`config.mk`:
```
export PLATFORM = ihp-sg13g2
export DESIGN_NAME = mem_arbiter
export DESIGN_NICKNAME = d
export VERILOG_FILES = /design/src/rtl/cpu_types_pkg.sv /design/src/rtl/arb_sat_counter.sv /design/src/rtl/mem_arbiter.sv
export SDC_FILE = /design/constraint.sdc
export NUM_CORES = 1
export LEC_CHECK = 0
export BUFFER_PORTS_ARGS = -buffer_cell sg13g2_buf_4
export CAP_MARGIN = 15
export CELL_PAD_IN_SITES_DETAIL_PLACEMENT = 2
export CELL_PAD_IN_SITES_GLOBAL_PLACEMENT = 2
export CORE_MARGIN = 25
export CORE_UTILIZATION = 13
export DETAILED_ROUTE_END_ITERATION = 8
export GPL_TIMING_DRIVEN = 0
export PLACE_DENSITY = 0.86
export SETUP_SLACK_MARGIN = 0.5
export SKIP_CTS_REPAIR_TIMING = 1
export SYNTH_ARGS = -nofsm -noshare
export SYNTH_HDL_FRONTEND = slang
export SYNTH_SLANG_ARGS = --single-unit
export TNS_END_PERCENT = 50
```
`constraint.sdc`:
```
create_clock -name CLK -period 2.2 [get_ports CLK]
set_input_delay 0.66 -clock CLK [delete_from_list [all_inputs] [get_ports CLK]]
set_output_delay 0.66 -clock CLK [all_outputs]
set_load 0.02 [all_outputs]
```
`src/rtl/cpu_types_pkg.sv`:
```
// Shared CPU-side types: RAM handshake states, data word, and arbiter states.
package cpu_types_pkg;

    typedef logic [31:0] word_t;

    typedef enum logic [1:0] {
        FREE   = 2'd0,
        BUSY   = 2'd1,
        ACCESS = 2'd2,
        ERROR  = 2'd3
    } ramstate_t;

    typedef enum logic [1:0] {
        IDLE = 2'd0,
        IGNT = 2'd1,
        DGNT = 2'd2
    } arb_state_t;

    localparam int unsigned STARVE_MAX_DEF = 4;
    localparam int unsigned RETRY_MAX_DEF  = 3;

endpackage

```
`src/rtl/arb_sat_counter.sv`:
```
// Saturating up-counter with clear priority; sat is high while the count equals MAX.
module arb_sat_counter #(
    parameter int unsigned MAX = 4
) (
    input  logic CLK,
    input  logic nRST,
    input  logic inc,
    input  logic clr,
    output logic sat
);

    localparam int unsigned W = $clog2(MAX + 1);

    logic [W-1:0] count_q;
    logic [W-1:0] count_d;

    always_comb begin
        count_d = count_q;
        if (clr) begin
            count_d = '0;
        end else if (inc && !sat) begin
            count_d = count_q + W'(1);
        end
    end

    always_ff @(posedge CLK or negedge nRST) begin
        if (!nRST) begin
            count_q <= '0;
        end else begin
            count_q <= count_d;
        end
    end

    assign sat = (count_q == W'(MAX));

endmodule

```
`src/rtl/mem_arbiter.sv`:
```
// Single-port RAM arbiter: data has priority, fetches are guaranteed a grant after
// STARVE_MAX consecutive data hits, and ERROR responses are retried up to RETRY_MAX.
module mem_arbiter
    import cpu_types_pkg::*;
#(
    parameter int unsigned STARVE_MAX = STARVE_MAX_DEF,
    parameter int unsigned RETRY_MAX  = RETRY_MAX_DEF
) (
    input  logic        CLK,
    input  logic        nRST,
    input  logic        iREN,
    input  logic [31:0] iaddr,
    output logic [31:0] iload,
    output logic        ihit,
    input  logic        dREN,
    input  logic        dWEN,
    input  logic [31:0] daddr,
    input  logic [31:0] dstore,
    output logic [31:0] dload,
    output logic        dhit,
    output logic        ramREN,
    output logic        ramWEN,
    output logic [31:0] ramaddr,
    output logic [31:0] ramstore,
    input  logic [31:0] ramload,
    input  logic [1:0]  ramstate,
    output logic        fault
);

    arb_state_t state_q, state_d;
    logic       fault_q, fault_d;
    ramstate_t  rs;
    logic       d_pend;
    logic       starve_sat, starve_inc, starve_clr;
    logic       retry_sat, retry_inc, retry_clr;

    assign rs     = ramstate_t'(ramstate);
    assign d_pend = dREN | dWEN;

    always_comb begin
        state_d   = state_q;
        fault_d   = fault_q;
        retry_inc = 1'b0;
        ramREN    = 1'b0;
        ramWEN    = 1'b0;
        ramaddr   = '0;
        ramstore  = '0;
        ihit      = 1'b0;
        dhit      = 1'b0;
        iload     = '0;
        dload     = '0;
        case (state_q)
            IDLE: begin
                if (d_pend && (!starve_sat || !iREN)) begin
                    state_d = DGNT;
                end else if (iREN) begin
                    state_d = IGNT;
                end
            end
            IGNT: begin
                ramaddr = iaddr;
                if (!iREN) begin
                    state_d = IDLE;
                end else begin
                    ramREN = 1'b1;
                    if (rs == ACCESS) begin
                        ihit    = 1'b1;
                        iload   = ramload;
                        state_d = IDLE;
                    end else if (rs == ERROR) begin
                        if (retry_sat) begin
                            fault_d = 1'b1;
                            state_d = IDLE;
                        end else begin
                            retry_inc = 1'b1;
                        end
                    end
                end
            end
            DGNT: begin
                ramaddr  = daddr;
                ramstore = dstore;
                if (!d_pend) begin
                    state_d = IDLE;
                end else begin
                    // A simultaneous read and write request is serviced as a write.
                    ramWEN = dWEN;
                    ramREN = !dWEN;
                    if (rs == ACCESS) begin
                        dhit    = 1'b1;
                        dload   = dWEN ? '0 : ramload;
                        state_d = IDLE;
                    end else if (rs == ERROR) begin
                        if (retry_sat) begin
                            fault_d = 1'b1;
                            state_d = IDLE;
                        end else begin
                            retry_inc = 1'b1;
                        end
                    end
                end
            end
            default: state_d = IDLE;
        endcase
    end

    always_ff @(posedge CLK or negedge nRST) begin
        if (!nRST) begin
            state_q <= IDLE;
            fault_q <= 1'b0;
        end else begin
            state_q <= state_d;
            fault_q <= fault_d;
        end
    end

    assign fault = fault_q;

    // Retry budget is per grant, so it is dropped whenever the grant ends.
    assign retry_clr  = (state_q == IDLE) || ihit || dhit || (fault_d && !fault_q);
    assign starve_inc = dhit && iREN;
    assign starve_clr = ihit || !iREN;

    arb_sat_counter #(.MAX(STARVE_MAX)) u_starve (
        .CLK  (CLK),
        .nRST (nRST),
        .inc  (starve_inc),
        .clr  (starve_clr),
        .sat  (starve_sat)
    );

    arb_sat_counter #(.MAX(RETRY_MAX)) u_retry (
        .CLK  (CLK),
        .nRST (nRST),
        .inc  (retry_inc),
        .clr  (retry_clr),
        .sat  (retry_sat)
    );

endmodule
```
* After elaboration in Yosys (flattened, before gate mapping)
Index checks and enable logic that the tools add are counted. W data, S select, Z words.
Storage, ports and cells: register bits 8, word-level logic and storage cells 75, input bits 135
Cells by class: $add $sub $neg 2, equal/unequal tests 7, reduce and logical (&&, ||, !) cells 18, mux-type cells 43, bitwise gates (word level) 1
Operators with widths (count):
- $mux W32 | 8
- $pmux W32 S2 | 1
- $mux W1 | 19
- $mux W2 | 9
- $eq A2 B2 Y1 const B | 4
- $mux W3 | 2
- $pmux W1 S2 | 3
- $pmux W2 S3 | 1
- $logic_and A1 B1 Y1 | 5
- $logic_not A1 Y1 | 5
- $logic_or A1 B1 Y1 | 5
- $reduce_bool A2 Y1 | 2
- $add A3 B1 Y3 const B | 1
- $eq A3 B3 Y1 const B | 1
- $ne A3 B3 Y1 const B | 1
- $add A2 B1 Y2 const B | 1
- $eq A2 B1 Y1 const B | 1
- $logic_not A2 Y1 | 1
- $or A1 B1 Y1 | 1

* Logic depth before layout (Yosys ltp)
Gate-level depths: netlist (run 1).
depth after elaboration 9, gate-level depth with buffers 6, depth with buffers taken out 4

* Hierarchy
From an unflattened synthesis (run 1), not the netlist that was laid out.
Second synthesis, totals: cells, all modules 238, area total of the unflattened synthesis 2520.8 sq um
By module, submodules not included:
- mem_arbiter | cells an instance 215, area each 2103.5 sq um, times used 1, sequential area each 147.0 sq um
- arb_sat_counter (u_starve) | cells an instance 14, area each 254.0 sq um, times used 1, sequential area each 147.0 sq um
- arb_sat_counter (u_retry) | cells an instance 9, area each 163.3 sq um, times used 1, sequential area each 98.0 sq um

* Worst setup path before layout (run 1)
OpenSTA, ideal clock, no wires.
kind input-to-output, start point in ramstate[0], end point out dload[10], stages 4, slack 253 ps, data arrival time 1287 ps, path buffers 1, required time 1540 ps, path through nand2b_2 -> nor3_2 -> buf_8 -> and2_1
On the way: longest elaborated chain between the ends 4
Ends and longest elaborated chain:
- from (decl) | line mem_arbiter.sv:26 | input logic [1:0] ramstate,
- $eq A2 B2 Y1 | line mem_arbiter.sv:89 | if (rs == ACCESS) begin
- $mux W32 | line mem_arbiter.sv:89
- $mux W32 | line mem_arbiter.sv:83 | if (!d_pend) begin
- $mux W32 | line mem_arbiter.sv:52 | case (state_q)
- to (decl) | line mem_arbiter.sv:19 | output logic [31:0] dload,
No other way between the ends.

* Worst setup path in the final report (run 1)
start point in ramstate[0], end point out dload[24]
Same word-level chain as after synthesis.

==> impl_metrics.ini, run 1 <==
[clock_network]
h-tree-depth = 1
cts_tree = built
numCtsBuffers = 3
insertion_delay_ns = 0.16
clk_transition_reported_paths_ns = 0.04
cts_buffer_depth = 2
clock-root-buffer = buf_4
cts.sinks = 8

[route]
wl_metal3_um = 10800
ant_nets = 0
vias_per_cell = 4.80
first_pass_iters = 3
totalWireLength_um = 21800
wl_metal4_um = 11
avgRoutedWirePerCell_um = 39.8
drcViolationCount = 0
num_vias = 2630
metal2_length_um = 10900
drt-initial-drc-count = 96

[sta]
maxSlewViolCount = 0
fin_crit_sh = 0.969
finalSetupViolations = 0
slew-limit-headroom = 0.896
hold_viol_final = 0
drv_fanout = 0
fmax_mhz = 469
rsz0062_at_grt = yes
finClkSkew_ns = 0.00297
period_needed_ns = 2.13
fin_setup_tns_ns = 0
tightest_slew_ns = 0.261

[critical_path]
crit_type = in2out
arrival_ns = 1.47
startpoint_type = input pin
worstSetupEndpointType = output port
required_ns = 1.54
r2r_cells = 7
rr_endpoint = u_retry.count_q[1]
crit-reg2reg-launch = state_q[1]
r2r_setup_slack_ns = 0.97
path_max_fanout = 8

[placed_design]
dpl-instance-area_mm2 = 0.00657
dp_hpwl_um = 18900
port_buffers = 267
dp_cells = 521
gp_congestion = 0.638

[floorplanning]
die_x_um = 189
ioPinCount = 268
core_mm2 = 0.0188
taps = 0
die-area_mm2 = 0.0356
initial_core_util = 0.133
row_count = 36
die_y_um = 189

[global_routing]
metal3_usage = 0.134
grt_pass1_wl_um = 27600
grt_busiest_layer = Metal2
grt_pass1_vias = 2911
use_metal2 = 0.159
overflow = 0
grt_antenna_before_repair = 0
grt_max_degree = 9
use_metal4 = 0
grt_util_all_layers = 0.0728

[power]
p_leak_nw = 776
power.density_mw_per_mm2 = 259
peakVddDrop_mv = 5.28
p_total_mw = 2.15

[yosys]
synth-seq-cells = 8
synth_most_common_cell = and2_1
avgSynthCellArea_um2 = 10.6
synth-main-ff-cell = dfrbpq_1
synth_area_leaders = and2_1 (36%), dfrbpq_1 (16%), a22oi_1 (14%)
synthesis.instances = 237
ys_types = 25
yosys_warnings = 1
synth.net_count = 372
synth_commonest_cells = and2_1 (98), inv_1 (36), a22oi_1 (32)
synth_area_mm2 = 0.00250
seq_area_frac_synth = 0.157
synth_top_cell_by_area = and2_1
netlist.area_leader.share = 0.355

[hold_path]
worstHoldStart = u_retry.count_q[1]
hp-class = reg2reg
hold_end = fault
hold_depth = 2

[final_layout]
final_cell_count_no_fill = 548
layout-drive-gt1-share = 0.648
n_antenna_cell = 0
final_area_mm2 = 0.00830
area_growth_pct = 231
nets = 685
utilization = 0.441

[run_status]
outcome = complete, no violations

[flow_run]
cap_violations = 0
-- sequential cells by signal (all words and copies together), names as in the netlist --
signal	flops
u_retry.count_q	2
u_starve.count_q	3
fault	1
state_q	2
-- where the power goes --
group          switching, mW  internal [mW]
sequential            0.0160          0.227
combinational          0.786           1.04
clock                 0.0348         0.0499
total                  0.837           1.31
-- placed cells by master (no fill, tap or decap), types with 3 or more instances in the layout --
cell and n:
and2_1 55, buf_8 71, a21oi_1 3, buf_1 25, nand2_1 6, a22oi_1 32, nor2_1 5, buf_16 23
inv_1 34, nand2b_1 3, buf_4 208, and2_2 43, nand3_1 3, o21ai_1 9, dfrbpq_1 6
-- through the flow --
step | hold WS (ns) | worst slack, ns
2_1_floorplan | 0.289 | 0.287
3_3_place_gp | 0.303 | 0.0148
3_5_place_dp | 0.315 | -0.206
4_1_cts | 0.326 | -0.217
5_1_grt | 0.350 | 0.0217
6_report | 0.326 | 0.0692
-- worst max-delay path, cell delays in order --
cell and delay (ns):
buf_16 0.06, nand2b_2 0.15, nor3_2 0.14, buf_8 0.13, buf_16 0.08, buf_16 0.06, and2_2 0.11, buf_8 0.08
-- cell type report --
cell class | count | area, um2
Clock buffer | 3 | 43.5
Inverter | 36 | 200
Multi-Input combinational cell | 177 | 1780
Fill cell | 1253 | 10500
Buffer | 16 | 524
Timing Repair Buffer | 308 | 5350
Sequential cell | 8 | 396
-- worst max-delay path by stage --
stage | startpoint | endpoint | slack [ns] | depth (start not counted)
4_1_cts | iREN | iload[23] | -0.22 | 7
3_5_place_dp | iREN | iload[17] | -0.21 | 7
3_3_place_gp | ramstate[0] | dload[5] | 0.01 | 6
2_1_floorplan | ramstate[0] | dload[10] | 0.29 | 4
5_1_grt | ramstate[0] | dload[12] | 0.02 | 8
6_report | ramstate[0] | dload[24] | 0.07 | 8
-- routing by layer --
metal | up-vias | part of all wire
Metal5 | - | 0
Metal4 | 0 | 0.00050
Metal3 | 6 | 0.50
Metal2 | 1234 | 0.50
Metal1 | 1390 | -
-- kinds of logic after synthesis --
logic type,count (synthesis),synth area share
and+or+nand+nor,129,0.473
buffers and inverters,52,0.166
AOI/OAI and AO/OA,46,0.193
DFF,8,0.157
xor gates and xnor gates,2,0.0116
No activity file was read; power rests on OpenSTA's default activity.
==> run 2, diff against run 1 <==
- SETUP_SLACK_MARGIN: 0.5 -> not set
- SLEW_MARGIN: not set -> 40
==> run 2 against run 1 <==
  * The flow now finishes with violations (setup timing)
  * Setup slack worse by 0.076 ns
  * Core utilization fell by 8.5 points
  * Register-to-register slack better by 0.08 ns
  * Flip-flop and latch count stayed put
  * Routed wire length decreased by 10%
  * Cell area shrank 19%
  * Highest routed layer unchanged
  * Total power shrank 22%
  * Critical path depth stayed put
  * Global-route usage fell by 0.28 points
==> impl_metrics.ini, run 2 (synthesis results as in run 1) <==
[sta]
period_needed_ns = 2.21
fmax_mhz = 453
drv_fanout = 0
finClkSkew_ns = 0.000363
maxSlewViolCount = 0
finalSetupViolations = 1
hold_viol_final = 0
worst_slack_ns = -0.00631
fin_crit_sh = 1.00
slew-limit-headroom = 0.910
tightest_slew_ns = 0.225

[clock_network]
clk_transition_reported_paths_ns = 0.03
h-tree-depth = 1
insertion_delay_ns = 0.16
clock-root-buffer = buf_4
cts_tree = built
numCtsBuffers = 3
cts.sinks = 8
cts_buffer_depth = 2

[route]
num_vias = 2518
drcViolationCount = 0
totalWireLength_um = 19600
avgRoutedWirePerCell_um = 36.9
drt-initial-drc-count = 99
first_pass_iters = 4
vias_per_cell = 4.74
ant_nets = 0

[critical_path]
arrival_ns = 1.55
worstSetupEndpointType = output port
cpPeakStageDelay_ns = 0.20
cp_common_cell = buf_4
path_cells = buf_4, nand3b_1, nor2_2, buf_8, buf_8, buf_4, and2_1, buf_4
crit_type = in2out
startpoint_type = input pin
cpMaxStageDelayCell = nand3b_1
path_max_fanout = 8
required_ns = 1.54

[global_routing]
grt_pass1_wl_um = 26700
grt_antenna_before_repair = 0
overflow = 0
grt_pass1_vias = 2882
grt_util_all_layers = 0.0700
grt_max_degree = 9

[final_layout]
layout_common_cells = buf_4 (271), and2_1 (96), inv_1 (36), a22oi_1 (32), buf_1 (20)
n_antenna_cell = 0
largest_reg_flops = 3
layout-drive-gt1-share = 0.561
top_register = u_starve.count_q
area_growth_pct = 168
nets = 668
reg.largest.list = u_starve.count_q: 3 flops, state_q: 2 flops, u_retry.count_q: 2 flops
layout_commonest_cell = buf_4

[placed_design]
post-place-ws_ns = -0.191
gp_congestion = 0.625
dp_hpwl_um = 18400
port_buffers = 267

[power]
switching_power_mw = 0.741
p_total_mw = 1.69
peakVddDrop_mv = 3.55
p_int_mw = 0.946
pwr-share-comb = 0.804
p_sw_frac = 0.439
clock_power_share = 0.049
power.density_mw_per_mm2 = 252
power_frac_seq = 0.147
p_leak_nw = 814

[run_status]
outcome = complete, but fails checks
violations = setup timing

[floorplanning]
die-area_mm2 = 0.0356
ioPinCount = 268
taps = 0
die_x_um = 189
row_count = 36
core_mm2 = 0.0188
initial_core_util = 0.133
die_y_um = 189

[hold_path]
hp-class = reg2reg

[flow_run]
cap_violations = 0
## run 2: cell types whose count changed in the layout (fill, tap and decap cells not counted), moves of 5 or more
cell	before	now
buf_16	23	0
and2_1	55	96
buf_4	208	271
buf_2	0	8
buf_8	71	11
and2_2	43	2
buf_1	25	20
## run 2: metal layers
metal   wire length, um  GRT usage  vias to the layer above  share of wire
Metal5                0          0                        -              0
Metal4              131    0.00198                        0         0.0067
Metal3             9650      0.124                        8           0.49
Metal2             9820      0.157                     1153           0.50
Metal1                -          -                     1357              -
## run 2: cell type report
cell class | count | area, um2
multi-input combinational | 177 | 1700
sequential | 8 | 394
timing repair buffer | 291 | 4150
buffer | 16 | 220
clock buffer | 3 | 43.5
inverter | 36 | 196
fill | 1373 | 12100
## run 2: through the flow
stage,hold WS (ns),cells,cell area (um2),util,TNS (ns)
floorplan,0.289,237,2500,-,0
global placement,0.302,504,6380,0.339,0
detailed placement,0.240,521,6500,0.346,-7.31
CTS,0.250,524,6550,0.348,-7.35
global route,0.270,531,6700,0.356,-0.735
finish,0.245,531,6700,0.356,-0.00631
## run 2: final timing paths
path                            start            endpoint  slack (ns)  depth (start not counted)
min in group asynchronous        nRST               fault        0.72                          1
max                              iREN           iload[30]      -0.006                          8
max reg2reg                state_q[0]  u_retry.count_q[1]        1.05                          5
min reg2reg                state_q[0]          state_q[1]        0.25                          1
max in group asynchronous        nRST          state_q[0]        1.46                          1
min                        state_q[0]          state_q[1]        0.25                          1
## run 2: worst max-delay path: cells and delay by family
kind	cells	cell delay (ns)
buffers and inverters	5	0.45
AND/OR/NAND/NOR	3	0.43
## run 2: power groups by stage
stage / Combinational [mW] / Clock (mW) / Sequential (mW)
4_1_cts: 1.36 / 0.0839 / 0.245
5_1_grt: 1.46 / 0.0905 / 0.251
6_report: 1.36 / 0.0822 / 0.248
2_1_floorplan: 0.580 / 0 / 0.243
3_3_place_gp: 1.28 / 0 / 0.249
3_5_place_dp: 1.36 / 0 / 0.247
==> run 3, diff against run 2 <==
==> constraint.sdc (replaced) <==
create_clock -name CLK -period 2.2 [get_ports CLK]
set_input_delay 0.44 -clock CLK [delete_from_list [all_inputs] [get_ports CLK]]
set_output_delay 0.44 -clock CLK [all_outputs]
set_load 0.02 [all_outputs]
==> run 3 against run 2 <==
  * The flow now finishes without violations
  * Die area stayed put
  * Cell count fell by 1.3%
  * Via count shrank 0.99%
  * Combinational power hardly changed
  * Register-to-register slack barely moved
  * Critical endpoint is now ramaddr[25]
  * Critical path depth up 1
==> impl_metrics.ini, run 3 (synthesis results as in run 1) <==
[sta]
drv_fanout = 0
finalSetupViolations = 0
slew-limit-headroom = 0.887
fmax_mhz = 513
maxSlewViolCount = 0
period_needed_ns = 1.95
rsz0062_at_grt = no
hold_viol_final = 0
tightest_slew_ns = 0.282
fin_setup_tns_ns = 0
worst_slack_ns = 0.251
finClkSkew_ns = 0.0000715
fin_crit_sh = 0.886

[global_routing]
grt_pass1_wl_um = 26700
grt_pass1_vias = 2882
grt_util_all_layers = 0.0700
grt_max_degree = 9
overflow = 0
grt_antenna_before_repair = 0

[critical_path]
path_max_fanout = 8
required_ns = 1.76
cpPeakStageDelay_ns = 0.26
cp_top_family = buffers and inverters
arrival_ns = 1.51
startpoint_type = flop
worstSetupEndpointType = output port
r2r_cells = 5
worst-path-stages = 9
crit_buf_inv = 7
path_cells = inv_1, nor2_1, buf_2, buf_1, buf_2, buf_1, a22oi_1, inv_1, buf_4
r2r_setup_slack_ns = 1.06
crit_type = reg2out
cpMaxStageDelayCell = dfrbpq_1

[power]
p_leak_nw = 821
power.density_mw_per_mm2 = 255
peakVddDrop_mv = 3.56

[flow_run]
cap_violations = 0

[floorplanning]
initial_core_util = 0.133
die-area_mm2 = 0.0356
ioPinCount = 268
taps = 0
die_y_um = 189
die_x_um = 189
row_count = 36
core_mm2 = 0.0188

[placed_design]
post-place-ws_ns = 0.249
port_buffers = 267
dp_hpwl_um = 18400
gp_congestion = 0.625

[final_layout]
area_growth_pct = 161
nFillCells = 1376
reg.largest.list = u_starve.count_q: 3 flops, state_q: 2 flops, u_retry.count_q: 2 flops
utilization = 0.348
regArea_um2 = 392
multiInputGateArea_mm2 = 0.00170
top_register = u_starve.count_q
largest_reg_flops = 3
layout_commonest_cell = buf_4
nets = 661
layout-drive-gt1-share = 0.540
layout_common_cells = buf_4 (270), and2_1 (98), inv_1 (36), a22oi_1 (32), buf_1 (24)
n_antenna_cell = 0

[route]
ant_nets = 0
totalWireLength_um = 19400
avgRoutedWirePerCell_um = 37.0
drt-initial-drc-count = 96
first_pass_iters = 4
num_vias = 2493
vias_per_cell = 4.76
drcViolationCount = 0

[hold_path]
hold_depth = 1
hp-class = reg2reg

[clock_network]
h-tree-depth = 1
clk_transition_reported_paths_ns = 0.04
cts_tree = built
insertion_delay_ns = 0.16
cts_buffer_depth = 2
cts.sinks = 8
clock-root-buffer = buf_4
numCtsBuffers = 3

[run_status]
outcome = complete, no violations
## run 3: changes by cell type in the layout (fill, tap and decap cells not counted), sizes merged
cell | previous run | this run
buf | 310 | 303
## run 3: worst paths after layout
check	from	end
min	state_q[0]	state_q[1]
max	state_q[1]	ramaddr[25]
min in group asynchronous	nRST	u_retry.count_q[1]
max reg2reg	state_q[0]	u_retry.count_q[1]
min reg2reg	state_q[0]	state_q[1]
max in group asynchronous	nRST	state_q[0]
## run 3: where the power goes
group | internal [mW] | total, mW | switching, mW
clock | 0.0498 | 0.0830 | 0.0325
sequential | 0.225 | 0.245 | 0.0199
combinational | 0.656 | 1.34 | 0.687
total | 0.931 | 1.67 | 0.739
## run 3: area by class of cell
type                       count  share of cell area
buffer                        16              0.0335
clock buffer                   3             0.00665
inverter                      36              0.0299
multi-input combinational    177               0.259
sequential                     8              0.0599
timing repair buffer         284               0.611
## run 3: metrics by stage
stage	total power, mW	cell area, um2	hold slack [ns]	std cells
floorplan	0.823	2500	0.289	237
global route	1.78	6550	0.270	524
global placement	1.53	6380	0.302	504
detailed placement	1.61	6500	0.240	521
CTS	1.69	6550	0.250	524
finish	1.67	6550	0.245	524
## run 3: per-layer routing
layer | track usage | routed length (um)
Metal3 | 0.124 | 9680
Metal4 | 0.00198 | 157
Metal2 | 0.157 | 9530
Metal5 | 0 | 0
